===== config.mk =====
export PLATFORM = ihp-sg13g2
export DESIGN_NAME = reflet_interrupt_ctrl
export DESIGN_NICKNAME = d
export VERILOG_FILES = /design/src/rtl/reflet_interrupt_ctrl.sv
export SDC_FILE = /design/constraint.sdc
export NUM_CORES = 1
export LEC_CHECK = 0
export BUFFER_PORTS_ARGS = -buffer_cell sg13g2_buf_2
export CAP_MARGIN = 5
export CORE_UTILIZATION = 53
export DETAILED_ROUTE_END_ITERATION = 7
export PLACE_DENSITY = 0.79
export SYNTH_ARGS = -nofsm -noshare
export SYNTH_HDL_FRONTEND = slang
export SYNTH_SLANG_ARGS = --single-unit

===== constraint.sdc =====
create_clock -name clk_i -period 1.32 [get_ports clk_i]
set_input_delay 0 -clock clk_i [delete_from_list [all_inputs] [get_ports clk_i]]
set_output_delay 0 -clock clk_i [all_outputs]
set_load 0.03 [all_outputs]

===== src/rtl/reflet_interrupt_ctrl.sv =====
// rtl/reflet_interrupt_ctrl.sv - nested, prioritised interrupt controller for the reflet CPU
// Level/edge sources, DEPTH-deep {PC, level} stack, setint/retint decode, sticky overflow.
module reflet_interrupt_ctrl #(
    parameter int              wordsize    = 16,
    parameter int              INT_COUNT   = 4,
    parameter int              DEPTH       = 4,
    parameter logic [3:0]      EDGE_MODE   = 4'b0000,
    parameter logic [5:0]      OPP_SETINT  = 6'b000001,
    parameter logic [7:0]      INST_RETINT = 8'h0A,
    parameter logic [3:0]      PC_ID       = 4'hE
) (
    input  logic                 clk_i,
    input  logic                 reset_i,
    input  logic                 enable_i,
    input  logic [INT_COUNT-1:0] ext_int_i,
    input  logic [7:0]           instruction_i,
    input  logic [wordsize-1:0]  working_register_i,
    input  logic [wordsize-1:0]  program_counter_i,
    input  logic [INT_COUNT-1:0] int_mask_i,
    input  logic                 cpu_update_i,
    output logic [wordsize-1:0]  out_o,
    output logic [3:0]           out_reg_o,
    output logic [wordsize-1:0]  out_routine_o,
    output logic                 int_o,
    output logic [2:0]           nest_level_o,
    output logic                 overflow_o
);

    localparam int                   SPW      = $clog2(DEPTH + 1);
    localparam logic [2:0]           IDLE_LVL = 3'(INT_COUNT);
    localparam logic [INT_COUNT-1:0] EDGE_SRC = EDGE_MODE[INT_COUNT-1:0];

    logic [2:0]           level_q, level_d;
    logic [SPW-1:0]       sp_q, sp_d;
    logic [INT_COUNT-1:0] pending_q, pending_d;
    logic [INT_COUNT-1:0] hist_q;
    logic                 overflow_q, overflow_d;
    logic [wordsize-1:0]  routine_q [INT_COUNT];
    logic [wordsize-1:0]  stk_pc_q  [DEPTH];
    logic [2:0]           stk_lvl_q [DEPTH];

    logic [INT_COUNT-1:0] req;
    logic [INT_COUNT-1:0] take;
    logic [2:0]           target;
    logic                 full, empty, want_int, new_int, quit_int;
    logic                 is_setint, is_retint;
    logic [wordsize-1:0]  top_pc;
    logic [2:0]           top_lvl;

    // Edge sources are served from the latched pending bit, level sources straight from the pin.
    assign req = (EDGE_SRC & pending_q) | (~EDGE_SRC & ext_int_i);

    always_comb begin
        target = IDLE_LVL;
        for (int i = INT_COUNT - 1; i >= 0; i--) begin
            if (req[i] && int_mask_i[i]) begin
                target = 3'(i);
            end
        end
    end

    assign full      = (sp_q == SPW'(DEPTH));
    assign empty     = (sp_q == '0);
    assign is_setint = (instruction_i[7:2] == OPP_SETINT);
    assign is_retint = (instruction_i == INST_RETINT);
    assign want_int  = enable_i && cpu_update_i && (target < level_q);
    assign new_int   = want_int && !full;
    // An interrupt beats a retint in the same cycle; the retint re-executes after the handler.
    assign quit_int  = enable_i && cpu_update_i && !new_int && is_retint && !empty;

    always_comb begin
        top_pc  = '0;
        top_lvl = IDLE_LVL;
        for (int i = 0; i < DEPTH; i++) begin
            if (sp_q == SPW'(i + 1)) begin
                top_pc  = stk_pc_q[i];
                top_lvl = stk_lvl_q[i];
            end
        end
    end

    always_comb begin
        out_routine_o = '0;
        for (int i = 0; i < INT_COUNT; i++) begin
            if (target == 3'(i)) begin
                out_routine_o = routine_q[i];
            end
        end
    end

    always_comb begin
        out_o     = '0;
        out_reg_o = 4'd0;
        if (is_setint) begin
            out_o = working_register_i;
        end else if (is_retint && !empty) begin
            out_o     = top_pc;
            out_reg_o = PC_ID;
        end
    end

    always_comb begin
        take = '0;
        for (int i = 0; i < INT_COUNT; i++) begin
            if (new_int && (target == 3'(i))) begin
                take[i] = 1'b1;
            end
        end
    end

    always_comb begin
        level_d    = level_q;
        sp_d       = sp_q;
        overflow_d = overflow_q | (want_int && full);
        // A new rising edge outranks the clear of the same source.
        pending_d  = (pending_q & ~take) | (EDGE_SRC & ext_int_i & ~hist_q);
        if (new_int) begin
            sp_d    = sp_q + 1'b1;
            level_d = target;
        end else if (quit_int) begin
            sp_d    = sp_q - 1'b1;
            level_d = top_lvl;
        end
    end

    always_ff @(posedge clk_i or negedge reset_i) begin
        if (!reset_i) begin
            level_q    <= IDLE_LVL;
            sp_q       <= '0;
            pending_q  <= '0;
            hist_q     <= '0;
            overflow_q <= 1'b0;
            for (int i = 0; i < INT_COUNT; i++) begin
                routine_q[i] <= '0;
            end
            for (int i = 0; i < DEPTH; i++) begin
                stk_pc_q[i]  <= '0;
                stk_lvl_q[i] <= IDLE_LVL;
            end
        end else begin
            level_q    <= level_d;
            sp_q       <= sp_d;
            pending_q  <= pending_d;
            hist_q     <= ext_int_i;
            overflow_q <= overflow_d;
            if (is_setint) begin
                for (int i = 0; i < INT_COUNT; i++) begin
                    if (instruction_i[1:0] == 2'(i)) begin
                        routine_q[i] <= working_register_i;
                    end
                end
            end
            if (new_int) begin
                for (int i = 0; i < DEPTH; i++) begin
                    if (sp_q == SPW'(i)) begin
                        stk_pc_q[i]  <= program_counter_i;
                        stk_lvl_q[i] <= level_q;
                    end
                end
            end
        end
    end

    assign int_o        = new_int;
    assign nest_level_o = level_q;
    assign overflow_o   = overflow_q;

endmodule


===== ihp-sg13g2_excerpts/config.mk =====
# Some lines of ihp-sg13g2/config.mk
# The design's config.mk overrides what is set with ?=.
export DONT_USE_CELLS += \
sg13g2_lgcp_1 \
sg13g2_sighold \
sg13g2_slgcp_1 \
sg13g2_dfrbp_2
export IO_PLACER_V ?= Metal2
export IO_PLACER_H ?= Metal3
export MIN_ROUTING_LAYER    ?= Metal2
export MAX_ROUTING_LAYER    ?= Metal5

===== ihp-sg13g2_excerpts/tech.lef =====
# Some lines of ihp-sg13g2/lef/sg13g2_tech.lef
LAYER Metal1
  TYPE ROUTING ;
  DIRECTION HORIZONTAL ;
  PITCH 0.42 ;
  WIDTH 0.16 ;
END Metal1
LAYER Metal2
  TYPE ROUTING ;
  DIRECTION VERTICAL ;
  PITCH 0.48 ;
  WIDTH 0.20 ;
END Metal2
LAYER Metal3
  TYPE ROUTING ;
  DIRECTION HORIZONTAL ;
  PITCH 0.42 ;
  WIDTH 0.20 ;
END Metal3
LAYER Metal4
  TYPE ROUTING ;
  DIRECTION VERTICAL ;
  PITCH 0.48 ;
  WIDTH 0.20 ;
END Metal4
LAYER Metal5
  TYPE ROUTING ;
  DIRECTION HORIZONTAL ;
  PITCH 0.42 ;
  WIDTH 0.20 ;
END Metal5
# Some lines of ihp-sg13g2/lef/sg13g2_stdcell.lef
SITE CoreSite
  CLASS CORE ;
  SIZE 0.48 BY 3.78 ;
END CoreSite

===== ihp-sg13g2_excerpts/setRC.tcl =====
# Some lines of ihp-sg13g2/setRC.tcl
# Resistance in kohm and capacitance in pF, per um of wire. Final timing uses extracted values instead.
set_layer_rc -layer Metal2 -resistance 2.53519E-03 -capacitance 1.69121E-04
set_layer_rc -layer Metal3 -resistance 1.54329E-03 -capacitance 1.82832E-04
set_layer_rc -layer Metal4 -resistance 6.31424E-04 -capacitance 1.66454E-04
set_layer_rc -layer Metal5 -resistance 6.84051E-04 -capacitance 8.57431E-05
set_wire_rc -signal -resistance 2.07259E-03 -capacitance 1.73072E-04
set_wire_rc -clock -resistance 2.48603E-03 -capacitance 1.44812E-04

===== ihp-sg13g2_excerpts/cells.lib =====
/* Parts of the Liberty data used for synthesis and timing (excerpt, values as in the source). It
   holds, for a selection of cell families, the type with the most instances after synthesis of run
   1. It also covers part of the worst setup path after synthesis of run 1. Delay tables are given
   for some arcs of that path. Everything else is left out. */
/* ihp-sg13g2/lib/sg13g2_stdcell_typ_1p20V_25C.lib */
library (sg13g2_stdcell_typ_1p20V_25C) {
  delay_model : table_lookup;
  capacitive_load_unit (1,pf);
  leakage_power_unit : "1pW";
  time_unit : "1ns";
  voltage_unit : "1V";
  nom_temperature : 25;
  nom_voltage : 1.2;
  operating_conditions (sg13g2_stdcell_typ_1p20V_25C) {
    process : 1;
    temperature : 25;
    voltage : 1.2;
  }
  lu_table_template (TIMING_DELAY_7x7ds1) {
    variable_1 : input_net_transition;
    variable_2 : total_output_net_capacitance;
  }
  cell (sg13g2_a22oi_1) {
    area : 10.8486;
    cell_leakage_power : 138.865;
    pin (Y) {
      direction : "output";
      function : "!((A1*A2)+(B1*B2))";
      max_capacitance : 0.3;
    }
    pin (A1) {
      direction : "input";
      capacitance : 0.00310361;
    }
    pin (A2) {
      direction : "input";
      capacitance : 0.00309569;
    }
    pin (B1) {
      direction : "input";
      capacitance : 0.00303787;
    }
    pin (B2) {
      direction : "input";
      capacitance : 0.00301539;
    }
  }
  cell (sg13g2_and2_2) {
    area : 10.8864;
    pin (X) {
      direction : "output";
      function : "(A*B)";
      max_capacitance : 0.6;
      timing () {
        related_pin : "A";
        timing_sense : positive_unate;
        timing_type : combinational;
        cell_rise (TIMING_DELAY_7x7ds1) {
          index_1 ("0.0186, 0.0966, 0.174, 0.3294, 0.6408, 1.263, 2.5074");
          index_2 ("0.001, 0.0468, 0.078, 0.1296, 0.216, 0.36, 0.6");
          values ( \
            "0.0820807, 0.159907, 0.203916, 0.275894, 0.395791, 0.595289, 0.927413", \
            "0.118442, 0.19711, 0.241118, 0.313148, 0.432952, 0.632504, 0.964502", \
            "0.144467, 0.225039, 0.269157, 0.341088, 0.460988, 0.660486, 0.993144", \
            "0.182449, 0.26686, 0.310517, 0.38244, 0.502466, 0.701372, 1.03367", \
            "0.23521, 0.328383, 0.37218, 0.443671, 0.562209, 0.760825, 1.09278", \
            "0.306442, 0.415833, 0.461847, 0.532135, 0.650169, 0.848118, 1.17892", \
            "0.401213, 0.535841, 0.585831, 0.658504, 0.77806, 0.974555, 1.30447" \
          );
        }
      }
    }
    pin (A) {
      direction : "input";
      capacitance : 0.00253864;
    }
    pin (B) {
      direction : "input";
      capacitance : 0.00255322;
    }
  }
  cell (sg13g2_dfrbpq_1) {
    area : 48.9888;
    cell_leakage_power : 510.516;
    pin (Q) {
      direction : "output";
      function : "IQ";
      max_capacitance : 0.3;
    }
    pin (CLK) {
      direction : "input";
      capacitance : 0.00276968;
    }
    pin (D) {
      direction : "input";
      capacitance : 0.00141962;
    }
    pin (RESET_B) {
      direction : "input";
      capacitance : 0.00508666;
    }
    ff (IQ,IQN) {
      clear : "RESET_B'";
      clocked_on : "CLK";
      next_state : "D";
    }
  }
  cell (sg13g2_mux2_1) {
    area : 18.144;
    cell_leakage_power : 246.339;
    pin (X) {
      direction : "output";
      function : "(!S*A0)+(S*A1)";
      max_capacitance : 0.3;
    }
    pin (A0) {
      direction : "input";
      capacitance : 0.00278055;
    }
    pin (A1) {
      direction : "input";
      capacitance : 0.00288461;
    }
    pin (S) {
      direction : "input";
      capacitance : 0.00505031;
    }
  }
  cell (sg13g2_nand3_1) {
    area : 9.072;
    pin (Y) {
      direction : "output";
      function : "!(A*B*C)";
      max_capacitance : 0.3;
      timing () {
        related_pin : "C";
        timing_sense : negative_unate;
        timing_type : combinational;
        cell_fall (TIMING_DELAY_7x7ds1) {
          index_1 ("0.0186, 0.0966, 0.174, 0.3294, 0.6408, 1.263, 2.5074");
          index_2 ("0.001, 0.0234, 0.039, 0.0648, 0.108, 0.18, 0.3");
          values ( \
            "0.0571511, 0.192513, 0.285443, 0.439264, 0.696317, 1.12471, 1.839", \
            "0.0828929, 0.223763, 0.317191, 0.471129, 0.728545, 1.15743, 1.87152", \
            "0.099889, 0.250183, 0.344842, 0.499122, 0.756678, 1.18554, 1.8998", \
            "0.123249, 0.295429, 0.395541, 0.55316, 0.811579, 1.24064, 1.95658", \
            "0.153729, 0.37037, 0.482429, 0.65214, 0.919915, 1.35218, 2.06685", \
            "0.191117, 0.4857, 0.621321, 0.817591, 1.11162, 1.56554, 2.29138", \
            "0.248953, 0.650458, 0.832689, 1.07665, 1.42319, 1.93123, 2.70611" \
          );
        }
      }
    }
    pin (A) {
      direction : "input";
      capacitance : 0.00287977;
    }
    pin (B) {
      direction : "input";
      capacitance : 0.00300949;
    }
    pin (C) {
      direction : "input";
      capacitance : 0.00297917;
    }
  }
}

### Use of the excerpt's cells after synthesis of run 1

Instances and area
* dfrbpq_1: number 147, area 7201.4 um2
* mux2_1: number 146, area 2649.0 um2
* a22oi_1: number 56, area 607.5 um2
* nand3_1: number 23, area 208.7 um2
* and2_2: number 3, area 32.7 um2
* types not in the excerpt (26): number 181, area 1981.3 um2
* total: number 556, area 12680.5 um2

### Cell delays on the worst setup path before layout of run 1

Ideal clock, no wire load.

* path type: register to register
* clock arrival at the launching flip-flop: 0.0000 ns

Arc by arc
* dfrbpq_1: arc CLK to Q, edges rise to rise, input slew 0.0000 ns, output load 0.0387 pF, cell delay 0.2549 ns, arrival at the output 0.2549 ns
* buf_8: arc A to X, edges rise to rise, input slew 0.1644 ns, output load 0.0274 pF, cell delay 0.1260 ns, arrival at the output 0.3809 ns
* nand3_1: arc C to Y, edges rise to fall, input slew 0.0338 ns, output load 0.0029 pF, cell delay 0.0735 ns, arrival at the output 0.4544 ns
* nand3_1: arc C to Y, edges fall to rise, input slew 0.0495 ns, output load 0.0113 pF, cell delay 0.0755 ns, arrival at the output 0.5299 ns
* and4_1: arc C to X, edges rise to rise, input slew 0.0702 ns, output load 0.0039 pF, cell delay 0.1650 ns, arrival at the output 0.6950 ns
* buf_4: arc A to X, edges rise to rise, input slew 0.0426 ns, output load 0.0194 pF, cell delay 0.0988 ns, arrival at the output 0.7938 ns
* and2_2: arc A to X, edges rise to rise, input slew 0.0375 ns, output load 0.0173 pF, cell delay 0.1187 ns, arrival at the output 0.9125 ns
* buf_16: arc A to X, edges rise to rise, input slew 0.0536 ns, output load 0.0632 pF, cell delay 0.0853 ns, arrival at the output 0.9978 ns
* buf_16: arc A to X, edges rise to rise, input slew 0.0310 ns, output load 0.0510 pF, cell delay 0.0719 ns, arrival at the output 1.0697 ns
* mux2_1: arc S to X, edges rise to fall, input slew 0.0271 ns, output load 0.0014 pF, cell delay 0.1435 ns, arrival at the output 1.2132 ns

* arrival: 1.2132 ns
* data required time: 1.1984 ns
* path slack: -0.0149 ns

==> metrics.csv, run 1 <==
stage,metric,value,unit
worst_setup_path,Levels on crit path,9,
power_and_ir_drop,LEAKAGE,603.9,nW
clock_network,"CTS clk-pin slew, worst paths",30,ps
yosys,leading post-synthesis cells by cell area,"dfrbpq_1 (57%), mux2_1 (21%), a22oi_1 (4.8%)",
global_route,largest net degree at the start of global routing,17,
timing,Slew Limit Fails,0,
timing,Worst Skew,9.001,ps
drt,ANT nets after route,0,
power_and_ir_drop,Switch Pwr,3.566,mW
power_and_ir_drop,Clock power frac,32.0,%
worst_setup_path,CP dominant cell by count,buf_8,
floorplan,num ports,93,
worst_setup_path,crit-path leading delay family,buffers and inverters,
power_and_ir_drop,Gate power share,17.1,%
clock_network,CTS tree,done,
worst_setup_path,crit path max-delay cell type,dfrbpq_2,
floorplan,Die W,189.7,µm
finish,Final #Nets,862,
power_and_ir_drop,PD cells,1000,nW/µm²
timing,final hold viol count,0,
drt,DRT iter0 DRCs,497,
timing,Slew headroom,84.32,%
timing,min Tclk post-route,1478,ps
run_status,status,"complete, but fails checks",
finish,most frequent cells in the layout,"mux2_1 (146), dfrbpq_1 (143), buf_2 (91)",
finish,Non-Filler Instances,822,
floorplan,tap cells,0,
worst_setup_path,end of the critical path,out_o[8],
floorplan,Cell Rows,40,
drt,Pre-antenna DRT Iters,5,
worst_setup_path,R2R depth,7,
run_status,failing checks,"fanout limit, setup timing",
yosys,syn_area_per_cell,22.81,µm²
timing,max-fanout violation count,1,
clock_network,Root Driver,buf_8,
worst_setup_path,critical path launch point type,register,
placement,placed cells,700,
global_route,initial antenna violation count,0,
finish,Diodes inserted,0,
worst_setup_path,CP startpoint,sp_q[1],
global_route,vias in the first global route,5760,
yosys,Seq cells post-synth,147,
power_and_ir_drop,Overall Power,16.58,mW
finish,cell area after layout,16580,µm²
yosys,Synth area leader,dfrbpq_1,
clock_network,worst-skew pair later-pin latency,370,ps
placement,HPWL after detailed placement,18790,µm
global_route,GR Overflow Total,0,
worst_setup_path,worst-path fanout max,8,
yosys,Syn. warnings,1,
timing,slew of the pin with the lowest slew margin,393.2,ps
drt,routed wire length,29660,µm
drt,DRC viols,0,
clock_network,number of buffers created by CTS,49,
floorplan,Die Area,35980,µm²
yosys,cell area after synthesis,12680,µm²
clock_network,Clock Sinks,147,
timing,setup ws final,-157.7,ps
drt,Avg WL per Cell,36.08,µm
worst_setup_path,Critical Path RT,1320,ps
timing,Tcrit/Tclk final,111.9,%
power_and_ir_drop,sequential share of power,50.9,%
power_and_ir_drop,peak supply drop,0.01359,V
yosys,Netlist cell types,31,
placement,Post-Place Cell Area,13720,µm²
yosys,"Seq/Total Area, Yosys",56.79,%
hold_path,hold crit path type,in2async,
yosys,prevailing post-synth register cell,dfrbpq_1,
timing,fmax,676.7,MHz
worst_setup_path,reg-to-reg setup timing slack,50,ps
finish,Area Overhead vs Synth,30.76,%
clock_network,Clock H-tree levels,5,
floorplan,Initial Util,54.44,%
placement,Final GP Congestion,0.4713,
worst_setup_path,WS Path Type,reg2out,
yosys,syn_nets,608,
worst_setup_path,kind of end point of the critical path,output pin,
worst_setup_path,CP max stage delay,200,ps
finish,share of layout cells above drive strength 1,26.16,%
floorplan,Die H,189.7,µm
yosys,Cells after Synth,556,
yosys,Yosys top cell area share,56.79,%
worst_setup_path,cell chain of the critical path,"buf_2, nor2b_2, and2_2, buf_8, buf_1, a22oi_1, a21oi_1, a21o_1, buf_8",
global_route,first-pass GRT wire length,43740,µm
drt,Via density,7.055,
drt,Via Count,5799,
global_route,total global-route track usage,10.70,%
clock_network,clk buf depth,3,
power_and_ir_drop,Sw Share,21.50,%
worst_setup_path,worst path bufs/invs,4,
worst_setup_path,FF-to-FF End,stk_pc_q[57],
flow_run,# Max-Cap Violations,0,
worst_setup_path,CP Data Arrival Time,1480,ps
timing,RSZ-0062 raised after global routing,true,
finish,"commonest non-fill, non-tap cell in the layout",mux2_1,
power_and_ir_drop,Internal,13.02,mW
floorplan,core box area,23300,µm²
worst_setup_path,RR Startpoint,nest_level_o[0],
placement,PortBufs,91,
timing,Setup-failing EPs final,16,
[worst min path at each step]
stage	endpoint	slack [ps]	depth (start not counted)
floorplan	nest_level_o[1]	100	0
global placement	stk_pc_q[43]	220	2
detailed placement	stk_pc_q[9]	220	2
CTS	nest_level_o[2]	0.1	4
global route	stk_pc_q[16]	10	2
finish	stk_pc_q[16]	30	2
[per-layer routing]
layer   GRT usage, %  up-vias  wire, µm
Metal5             0        -        18
Metal4        0.6086        4      2180
Metal3         14.95      326     11790
Metal2         28.92     2797     15680
Metal1             -     2672         -
[synthesized netlist by cell type (6+ instances only)]
cell / instances
nand3_1: 23
mux2_1: 146
buf_4: 10
o21ai_1: 8
buf_16: 6
a21o_1: 20
nor2_1: 8
a22oi_1: 56
buf_2: 14
a21oi_1: 19
dfrbpq_1: 147
inv_1: 8
buf_1: 11
and2_1: 6
nand2_1: 40
[registers in the layout, summed over array words and instances (netlist names)]
signal        count
stk_lvl_q        12
overflow_o        1
nest_level_o      3
stk_pc_q         64
sp_q              3
routine_q        64
[area by class of cell]
class / instances / area [µm²]
sequential: 147 / 7209
fill: 856 / 6713
clock inverter: 13 / 70.76
tie: 1 / 7.258
timing repair buffer: 247 / 2903
multi-input combinational: 356 / 4837
clock buffer: 50 / 1511
inverter: 8 / 45.36
[power by group through the flow]
stage	registers, mW	logic (mW)	clock network (mW)
CTS	8.39	2.63	5.25
global route	8.53	3.03	5.51
detailed placement	8.42	2.27	0
finish	8.44	2.83	5.31
floorplan	8.21	1.74	0
global placement	8.37	2.21	0
[repair_timing]
item / CTS / global route
hold endpoints to repair: 129 / 0
cloned: 0 / 0
gates resized for setup: 75 / 14
hold buffers: 35 / 0
setup endpoints to repair: 17 / 83
setup buffers: 12 / 13
pin swaps: 31 / 12
[per-stage QoR]
stage / hold WS, ps / setup TNS, ps / util, % / setup slack, ps
after floorplan: 97.01 / 0 / - / 14.33
after global placement: 220.8 / 0 / 58.90 / 55.96
after detailed placement: 223.7 / 0 / 58.90 / 37.67
after CTS: 0.09920 / -999.7 / 70.37 / -92.42
after global routing: 11.43 / -3468 / 71.18 / -252.9
final: 27.98 / -1899 / 71.18 / -157.7
[cell families after synthesis]
kind of cell / synth area share, %
other: 0.05723
flip-flops: 56.79
AO/OA/AOI/OAI: 8.840
XOR/XNOR: 0.1145
multiplexers: 20.89
AND/OR/NAND/NOR: 7.483
buffers and inverters: 5.824
(Power assumes the default switching activity.)
==> run 2: changes to the inputs <==
Settings changed: CELL_PAD_IN_SITES_DETAIL_PLACEMENT set to 0, CELL_PAD_IN_SITES_GLOBAL_PLACEMENT set to 1, CORE_UTILIZATION 53 to 49, HOLD_SLACK_MARGIN set to 0.08, PLACE_DENSITY 0.79 to 0.85.
==> run 2 against run 1 <==
Sequential cell count is the same. Non-clock buffer count grew 29. Largest power group unchanged. Utilization shrank 4.3 points. Combinational power grew 4%. Wire length shrank 7.9%. The flow still finishes with violations (fanout limit, setup timing). Clock-buffer cell count is the same. Sequential share of layout area shrank 1.1 points. Maximum frequency grew 0.80%. Worst setup slack gained 12 ps. Sequential power is essentially flat. Hold slack gained 27 ps.
==> metrics.csv, run 2 (synthesis gave the netlist of run 1 again) <==
stage,metric,value,unit,change
clock_network,"CTS clk-pin slew, worst paths",20,ps,was 30 ps
timing,fmax,682.1,MHz,was 676.7 MHz
placement,HPWL after detailed placement,18870,µm,was 18790 µm
placement,Place WS,3.174,ps,was 37.67 ps
timing,final hold viol count,0,,unchanged
floorplan,num ports,93,,unchanged
power_and_ir_drop,PD cells,973.0,nW/µm²,was 1000 nW/µm²
worst_setup_path,Critical Path RT,1320,ps,about the same
floorplan,core box area,25450,µm²,was 23300 µm²
drt,Via Count,5594,,was 5799
timing,Slew Limit Fails,0,,unchanged
power_and_ir_drop,LEAKAGE,710.6,nW,was 603.9 nW
power_and_ir_drop,sequential share of power,50.8,%,was 50.9%
hold_path,Hold Path Stages,5,,
clock_network,Root Driver,buf_8,,unchanged
clock_network,CTS tree,done,,unchanged
hold_path,Hold EP,nest_level_o[0],,
worst_setup_path,R2R depth,11,,was 7
global_route,first-pass GRT wire length,41310,µm,was 43740 µm
floorplan,Die Area,38370,µm²,was 35980 µm²
flow_run,# Max-Cap Violations,0,,unchanged
drt,DRC viols,0,,unchanged
floorplan,Die H,195.9,µm,was 189.7 µm
timing,Hold Slack,54.86,ps,was 27.98 ps
finish,most frequent cells in the layout,"mux2_1 (146), dfrbpq_1 (143), buf_2 (91)",,unchanged
global_route,GR Overflow Total,0,,unchanged
placement,Final GP Congestion,0.4754,,was 0.4713
power_and_ir_drop,Sw Share,20.63,%,was 21.50%
run_status,status,"complete, but fails checks",,unchanged
power_and_ir_drop,Gate power share,17.8,%,was 17.1%
drt,Via density,6.573,,was 7.055
hold_path,hold crit path type,in2reg,,was in2async
drt,DRT iter0 DRCs,321,,was 497
timing,slew of the pin with the lowest slew margin,380.2,ps,was 393.2 ps
drt,Avg WL per Cell,32.11,µm,was 36.08 µm
worst_setup_path,RR Startpoint,sp_q[1],,was nest_level_o[0]
timing,setup tns final,-1848,ps,was -1899 ps
worst_setup_path,CP Data Arrival Time,1470,ps,was 1480 ps
global_route,total global-route track usage,9.378,%,was 10.70%
finish,Multi-input gate area,4863,µm²,was 4837 µm²
timing,Worst Skew,5.247,ps,was 9.001 ps
run_status,failing checks,"fanout limit, setup timing",,unchanged
finish,"commonest non-fill, non-tap cell in the layout",mux2_1,,unchanged
drt,Pre-antenna DRT Iters,4,,was 5
power_and_ir_drop,Switch Pwr,3.416,mW,was 3.566 mW
global_route,initial antenna violation count,0,,unchanged
hold_path,Hold Startpoint,instruction_i[2],,
worst_setup_path,FF-to-FF End,nest_level_o[1],,was stk_pc_q[57]
worst_setup_path,WS Path Type,reg2out,,unchanged
timing,Setup-failing EPs final,19,,was 16
finish,Regs by FF count,"routine_q: 64 flops, stk_pc_q: 64 flops, stk_lvl_q: 12 flops",,unchanged
worst_setup_path,critical path launch point type,register,,unchanged
floorplan,Cell Rows,42,,was 40
timing,setup ws final,-146.0,ps,was -157.7 ps
global_route,largest net degree at the start of global routing,17,,unchanged
clock_network,clk buf depth,3,,unchanged
floorplan,Die W,195.9,µm,was 189.7 µm
worst_setup_path,kind of end point of the critical path,output pin,,unchanged
power_and_ir_drop,Internal,13.14,mW,was 13.02 mW
timing,min Tclk post-route,1466,ps,was 1478 ps
placement,PortBufs,91,,unchanged
clock_network,worst-skew pair later-pin latency,370,ps,about the same
drt,routed wire length,27330,µm,was 29660 µm
finish,Final #Nets,891,,was 862
finish,share of layout cells above drive strength 1,26.91,%,was 26.16%
clock_network,Clock H-tree levels,5,,unchanged
drt,ANT nets after route,0,,unchanged
power_and_ir_drop,peak supply drop,0.01402,V,was 0.01359 V
floorplan,Initial Util,49.83,%,was 54.44%
finish,Diodes inserted,0,,unchanged
finish,FF+latch area,7209,µm²,unchanged
timing,Slew headroom,84.84,%,was 84.32%
worst_setup_path,reg-to-reg setup timing slack,-20,ps,was 50 ps
clock_network,number of buffers created by CTS,49,,unchanged
timing,Tcrit/Tclk final,111.1,%,was 111.9%
worst_setup_path,worst-path fanout max,7,,was 8
timing,RSZ-0062 raised after global routing,true,,unchanged
power_and_ir_drop,Clock power frac,31.5,%,was 32.0%
finish,fillcell total,1044,,was 856
finish,Area Overhead vs Synth,34.19,%,was 30.76%
timing,max-fanout violation count,1,,unchanged
clock_network,Clock Sinks,147,,unchanged
floorplan,tap cells,0,,unchanged
global_route,vias in the first global route,5790,,was 5760
-- run 2: cell count changes in the layout (fill, tap and decap cells not counted), moves of 3 or more --
cell / change
a21oi_2: +3
buf_4: +6
buf_1: +9
dlygate4sd3_1: +13
nor2_1: -3
nor2_2: +3
a21oi_1: -3
-- run 2: worst max-delay path: stages (launching register included) --
cell	delay, ps
dfrbpq_2	200
nor2b_2	120
buf_2	90
and2_2	160
buf_1	110
a22oi_1	80
a21oi_2	110
a21o_1	110
buf_4	120
-- run 2: routing by layer --
metal,global-route usage [%],wire (µm),vias to the layer above
Metal1,-,-,2729
Metal2,24.68,14840,2674
Metal3,13.80,11250,185
Metal4,0.3128,1206,6
Metal5,0,31,-
-- run 2: final cells by class --
class,instances,share of cell area (%)
Sequential cell,147,42.36
Tie cell,1,0.04264
Multi-Input combinational cell,356,28.57
Inverter,8,0.2665
Clock buffer,50,8.881
Clock inverter,13,0.4158
Timing Repair Buffer,276,19.47
-- run 2: worst max path at each step --
stage	start	to	slack, ps	cells after the start
floorplan	sp_q[1]	nest_level_o[2]	10	6
global placement	sp_q[0]	nest_level_o[2]	60	6
detailed placement	nest_level_o[0]	stk_lvl_q[8]	3	6
CTS	sp_q[2]	out_o[0]	-110	7
global route	sp_q[1]	out_o[4]	-240	8
finish	sp_q[1]	out_o[2]	-150	8
-- run 2: timing repair --
action / in CTS / in global routing
resized for setup: 62 / 28
setup buffers: 28 / 16
endpoints found under the hold margin: 136 / 3
pin swaps: 25 / 35
setup endpoints to repair: 37 / 126
hold buffers: 46 / 3
-- run 2: power by group through the flow --
stage	Sequential, mW	Clock [mW]	Combinational, mW
2_1_floorplan	8.21	0	1.74
3_3_place_gp	8.38	0	2.30
3_5_place_dp	8.42	0	2.37
4_1_cts	8.39	5.22	2.68
5_1_grt	8.50	5.45	3.16
6_report	8.41	5.21	2.94
-- run 2: metrics by stage --
step                      cell area [µm²]  std cells  util, %  total power, mW
after detailed placement            13800        702    54.21            10.79
after global placement              13800        702    54.21            10.68
after CTS                           16710        839    65.65            16.29
after floorplan                     12680        556        -            9.949
after global routing                17020        851    66.87            17.10
final                               17020        851    66.87            16.56
==> run 3: changes to the inputs <==
Settings changed: ABC_AREA set to 1, CORE_UTILIZATION 49 to 46, PLACE_DENSITY 0.85 to 0.84.
==> run 3 against run 2 <==
Non-clock buffer count decreased by 16. Synthesized cell count up 35%. Hold slack improved by 51 ps. Largest cell class unchanged. Largest power group unchanged. Wire length rose by 0.62%. Power fell by 1.9%. The flow still finishes with violations (fanout limit, setup timing). Sequential power shrank 0.6%. Clock power barely moved. Area after synthesis is 1.2% lower. Clock-buffer cell count fell by 1.
==> metrics.csv, run 3 <==
stage,metric,value,unit,change
placement,Post-Place Cell Area,13650,µm²,was 13800 µm²
power_and_ir_drop,LEAKAGE,785.9,nW,was 710.6 nW
yosys,simple-gate share of the synthesized area,17.30,%,was 7.483%
yosys,prevailing post-synth register cell,dfrbpq_1,,unchanged
floorplan,tap cells,0,,unchanged
hold_path,Hold Startpoint,instruction_i[3],,was instruction_i[2]
global_route,first-pass GRT wire length,42490,µm,was 41310 µm
clock_network,CTS tree,done,,unchanged
timing,Setup-failing EPs final,16,,was 19
timing,min Tclk post-route,1453,ps,was 1466 ps
worst_setup_path,worst path bufs/invs,3,,unchanged
timing,Slew headroom,89.04,%,was 84.84%
placement,PortBufs,91,,unchanged
timing,setup ws final,-133.2,ps,was -146.0 ps
drt,routed wire length,27500,µm,was 27330 µm
power_and_ir_drop,PD cells,991.2,nW/µm²,was 973.0 nW/µm²
global_route,initial antenna violation count,0,,unchanged
timing,fmax,688.1,MHz,was 682.1 MHz
yosys,"Seq/Total Area, Yosys",57.45,%,was 56.79%
placement,Place WS,67.40,ps,was 3.174 ps
yosys,syn_area_per_cell,16.71,µm²,was 22.81 µm²
drt,ANT nets after route,0,,unchanged
drt,Via Count,6297,,was 5594
drt,Metal3 Routed Length,10980,µm,was 11250 µm
timing,Tcrit/Tclk final,110.1,%,was 111.1%
drt,DRC viols,0,,unchanged
drt,Pre-antenna DRT Iters,4,,unchanged
global_route,GR Overflow Total,0,,unchanged
worst_setup_path,critical path launch point type,register,,unchanged
worst_setup_path,FF-to-FF End,stk_pc_q[34],,was nest_level_o[1]
run_status,status,"complete, but fails checks",,unchanged
timing,RSZ-0062 raised after global routing,true,,unchanged
floorplan,Die W,200.1,µm,was 195.9 µm
hold_path,Hold EP,routine_q[31],,was nest_level_o[0]
power_and_ir_drop,peak supply drop,0.02040,V,was 0.01402 V
worst_setup_path,worst-path fanout max,8,,was 7
worst_setup_path,CP Data Arrival Time,1450,ps,was 1470 ps
placement,HPWL after detailed placement,20140,µm,was 18870 µm
yosys,largest family of logic cells by synthesized area,compound AO/OA/AOI/OAI gates,,was multiplexers
worst_setup_path,kind of end point of the critical path,output pin,,unchanged
clock_network,"CTS clk-pin slew, worst paths",30,ps,was 20 ps
finish,Non-Filler Instances,1021,,was 851
timing,setup tns final,-1215,ps,was -1848 ps
finish,most frequent cells in the layout,"nand2_1 (201), o21ai_1 (160), dfrbpq_1 (143)",,"was mux2_1 (146), dfrbpq_1 (143), buf_2 (91)"
clock_network,worst-skew pair later-pin latency,370,ps,about the same
floorplan,Die H,200.1,µm,was 195.9 µm
yosys,Cells after Synth,750,,was 556
yosys,Yosys top cell area share,57.45,%,was 56.79%
worst_setup_path,CP max stage delay,200,ps,about the same
clock_network,Clock Sinks,147,,unchanged
worst_setup_path,Critical Path RT,1320,ps,about the same
finish,cell area after layout,16390,µm²,was 17020 µm²
yosys,Syn. warnings,1,,unchanged
floorplan,Initial Util,46.84,%,was 49.83%
yosys,compound-cell area share of the yosys netlist,17.80,%,was 8.840%
yosys,XOR/XNOR Fraction of Synth Area,0.1158,%,was 0.1145%
power_and_ir_drop,Overall Power,16.25,mW,was 16.56 mW
hold_path,hold crit path type,in2reg,,unchanged
timing,final hold viol count,0,,unchanged
global_route,vias in the first global route,6372,,was 5790
flow_run,# Max-Cap Violations,0,,unchanged
worst_setup_path,cell chain of the critical path,"nor2_2, nand2_2, buf_8, buf_16, nor2b_2, a21o_1, a221oi_1, o21ai_1, buf_2",,"was nor2b_2, buf_2, and2_2, buf_1, a22oi_1, a21oi_2, a21o_1, buf_4"
clock_network,Clock H-tree levels,5,,unchanged
finish,Final #Nets,1062,,was 891
finish,Diodes inserted,0,,unchanged
global_route,largest net degree at the start of global routing,17,,unchanged
worst_setup_path,RR Startpoint,nest_level_o[2],,was sp_q[1]
yosys,syn_nets,802,,was 608
timing,slew of the pin with the lowest slew margin,274.8,ps,was 380.2 ps
finish,share of layout cells above drive strength 1,22.23,%,was 26.91%
timing,Worst Skew,6.571,ps,was 5.247 ps
yosys,Synth area leader,dfrbpq_1,,unchanged
timing,Slew Limit Fails,0,,unchanged
placement,placed cells,900,,was 702
floorplan,core box area,26760,µm²,was 25450 µm²
finish,"commonest non-fill, non-tap cell in the layout",nand2_1,,was mux2_1
drt,Via density,6.167,,was 6.573
worst_setup_path,reg-to-reg setup timing slack,90,ps,was -20 ps
worst_setup_path,WS Path Type,reg2out,,unchanged
global_route,total global-route track usage,9.188,%,was 9.378%
drt,DRT iter0 DRCs,372,,was 321
yosys,"top cells by count, synth","nand2_1 (204), o21ai_1 (160), dfrbpq_1 (147), inv_1 (46), a22oi_1 (28)",,"was dfrbpq_1 (147), mux2_1 (146), a22oi_1 (56), nand2_1 (40), nand3_1 (23)"
placement,Final GP Congestion,0.4820,,was 0.4754
run_status,failing checks,"fanout limit, setup timing",,unchanged
drt,routed wire length on Metal4,1148,µm,was 1206 µm
yosys,Seq cells post-synth,147,,unchanged
floorplan,Cell Rows,43,,was 42
clock_network,Root Driver,buf_8,,unchanged
floorplan,Die Area,40030,µm²,was 38370 µm²
yosys,post-synthesis mux area share,0,%,was 20.89%
yosys,Netlist cell types,28,,was 31
worst_setup_path,crit path max-delay cell type,dfrbpq_2,,unchanged
finish,Area Overhead vs Synth,30.76,%,was 34.19%
hold_path,Hold Path Stages,5,,unchanged
yosys,leading post-synthesis cells by cell area,"dfrbpq_1 (57%), nand2_1 (12%), o21ai_1 (12%)",,"was dfrbpq_1 (57%), mux2_1 (21%), a22oi_1 (4.8%)"
yosys,cell area after synthesis,12540,µm²,was 12680 µm²
worst_setup_path,R2R depth,11,,unchanged
finish,Regs by FF count,"routine_q: 64 flops, stk_pc_q: 64 flops, stk_lvl_q: 12 flops",,unchanged
drt,Avg WL per Cell,26.93,µm,was 32.11 µm
clock_network,clk buf depth,3,,unchanged
floorplan,num ports,93,,unchanged
timing,Hold Slack,105.7,ps,was 54.86 ps
finish,Final Util,61.25,%,was 66.87%
worst_setup_path,crit-path leading delay family,buffers and inverters,,unchanged
timing,max-fanout violation count,1,,unchanged
clock_network,number of buffers created by CTS,49,,unchanged
yosys,most common cell in the synthesized netlist,nand2_1,,was dfrbpq_1
drt,Routed Metal2 length,15370,µm,was 14840 µm
run 3: cell count changes in the layout (fill, tap and decap cells not counted), moves of 10 or more:
cell	previous run	this run
nand2_1	38	201
o21ai_1	8	160
mux2_1	146	0
inv_1	20	56
a22oi_1	56	28
buf_2	91	115
buf_8	66	47
a21oi_2	16	0
a221oi_1	1	16
buf_1	90	79
nand2_2	3	14
nand3_1	23	13
run 3: what timing repair did:
item,4_1_cts,5_1_grt
hold endpoints to repair,151,3
setup buffers,19,6
hold buffers,44,1
setup endpoints to repair,17,62
pin swaps,20,18
gates resized for setup,35,27
cloned,0,0
run 3: where the power goes:
part	switching, mW	internal (mW)	total [mW]
combinational	1.38	1.29	2.67
sequential	0.486	7.87	8.36
clock	1.60	3.62	5.22
total	3.47	12.8	16.2
run 3: metal layers:
layer / vias up / track usage (%)
Metal1: 3172 / -
Metal2: 2936 / 24.27
Metal3: 187 / 13.19
Metal4: 2 / 0.4982
Metal5: - / 0
run 3: logic make-up (layout without fill, tap and decap cells):
kind of cell,count (synthesis),in the layout
AO/OA/AOI/OAI,224,224
buffers and inverters,101,372
flip-flops,147,147
AND/OR/NAND/NOR,276,276
other,1,1
XOR/XNOR,1,1
run 3: worst max path at each step:
stage	end	depth (start not counted)	slack (ps)	start
after detailed placement	stk_pc_q[2]	16	70	int_mask_i[1]
final	out_o[3]	9	-130	sp_q[0]
after global placement	out_o[5]	9	90	sp_q[1]
after global routing	out_o[13]	9	-230	sp_q[0]
after floorplan	nest_level_o[1]	10	110	sp_q[1]
after CTS	out_o[3]	9	-140	sp_q[1]
run 3: cell type report:
| type | instances | area, µm² |
|---|---|---|
| Multi-Input combinational cell | 501 | 4465 |
| Fill cell | 1332 | 10370 |
| Sequential cell | 147 | 7209 |
| Clock buffer | 49 | 1504 |
| Inverter | 50 | 292.1 |
| Tie cell | 1 | 7.258 |
| Clock inverter | 13 | 70.76 |
| Timing Repair Buffer | 260 | 2843 |
run 3: worst reg2reg max path, stage delays in order (launching register included):
cell and delay (ps):
dfrbpq_1 180, inv_1 50, nor3_1 150, nor2_2 70
nand2_1 60, nand2_2 70, nand2_2 60, inv_4 50
nand2_2 80, buf_1 190, nand2_1 90, o21ai_1 60
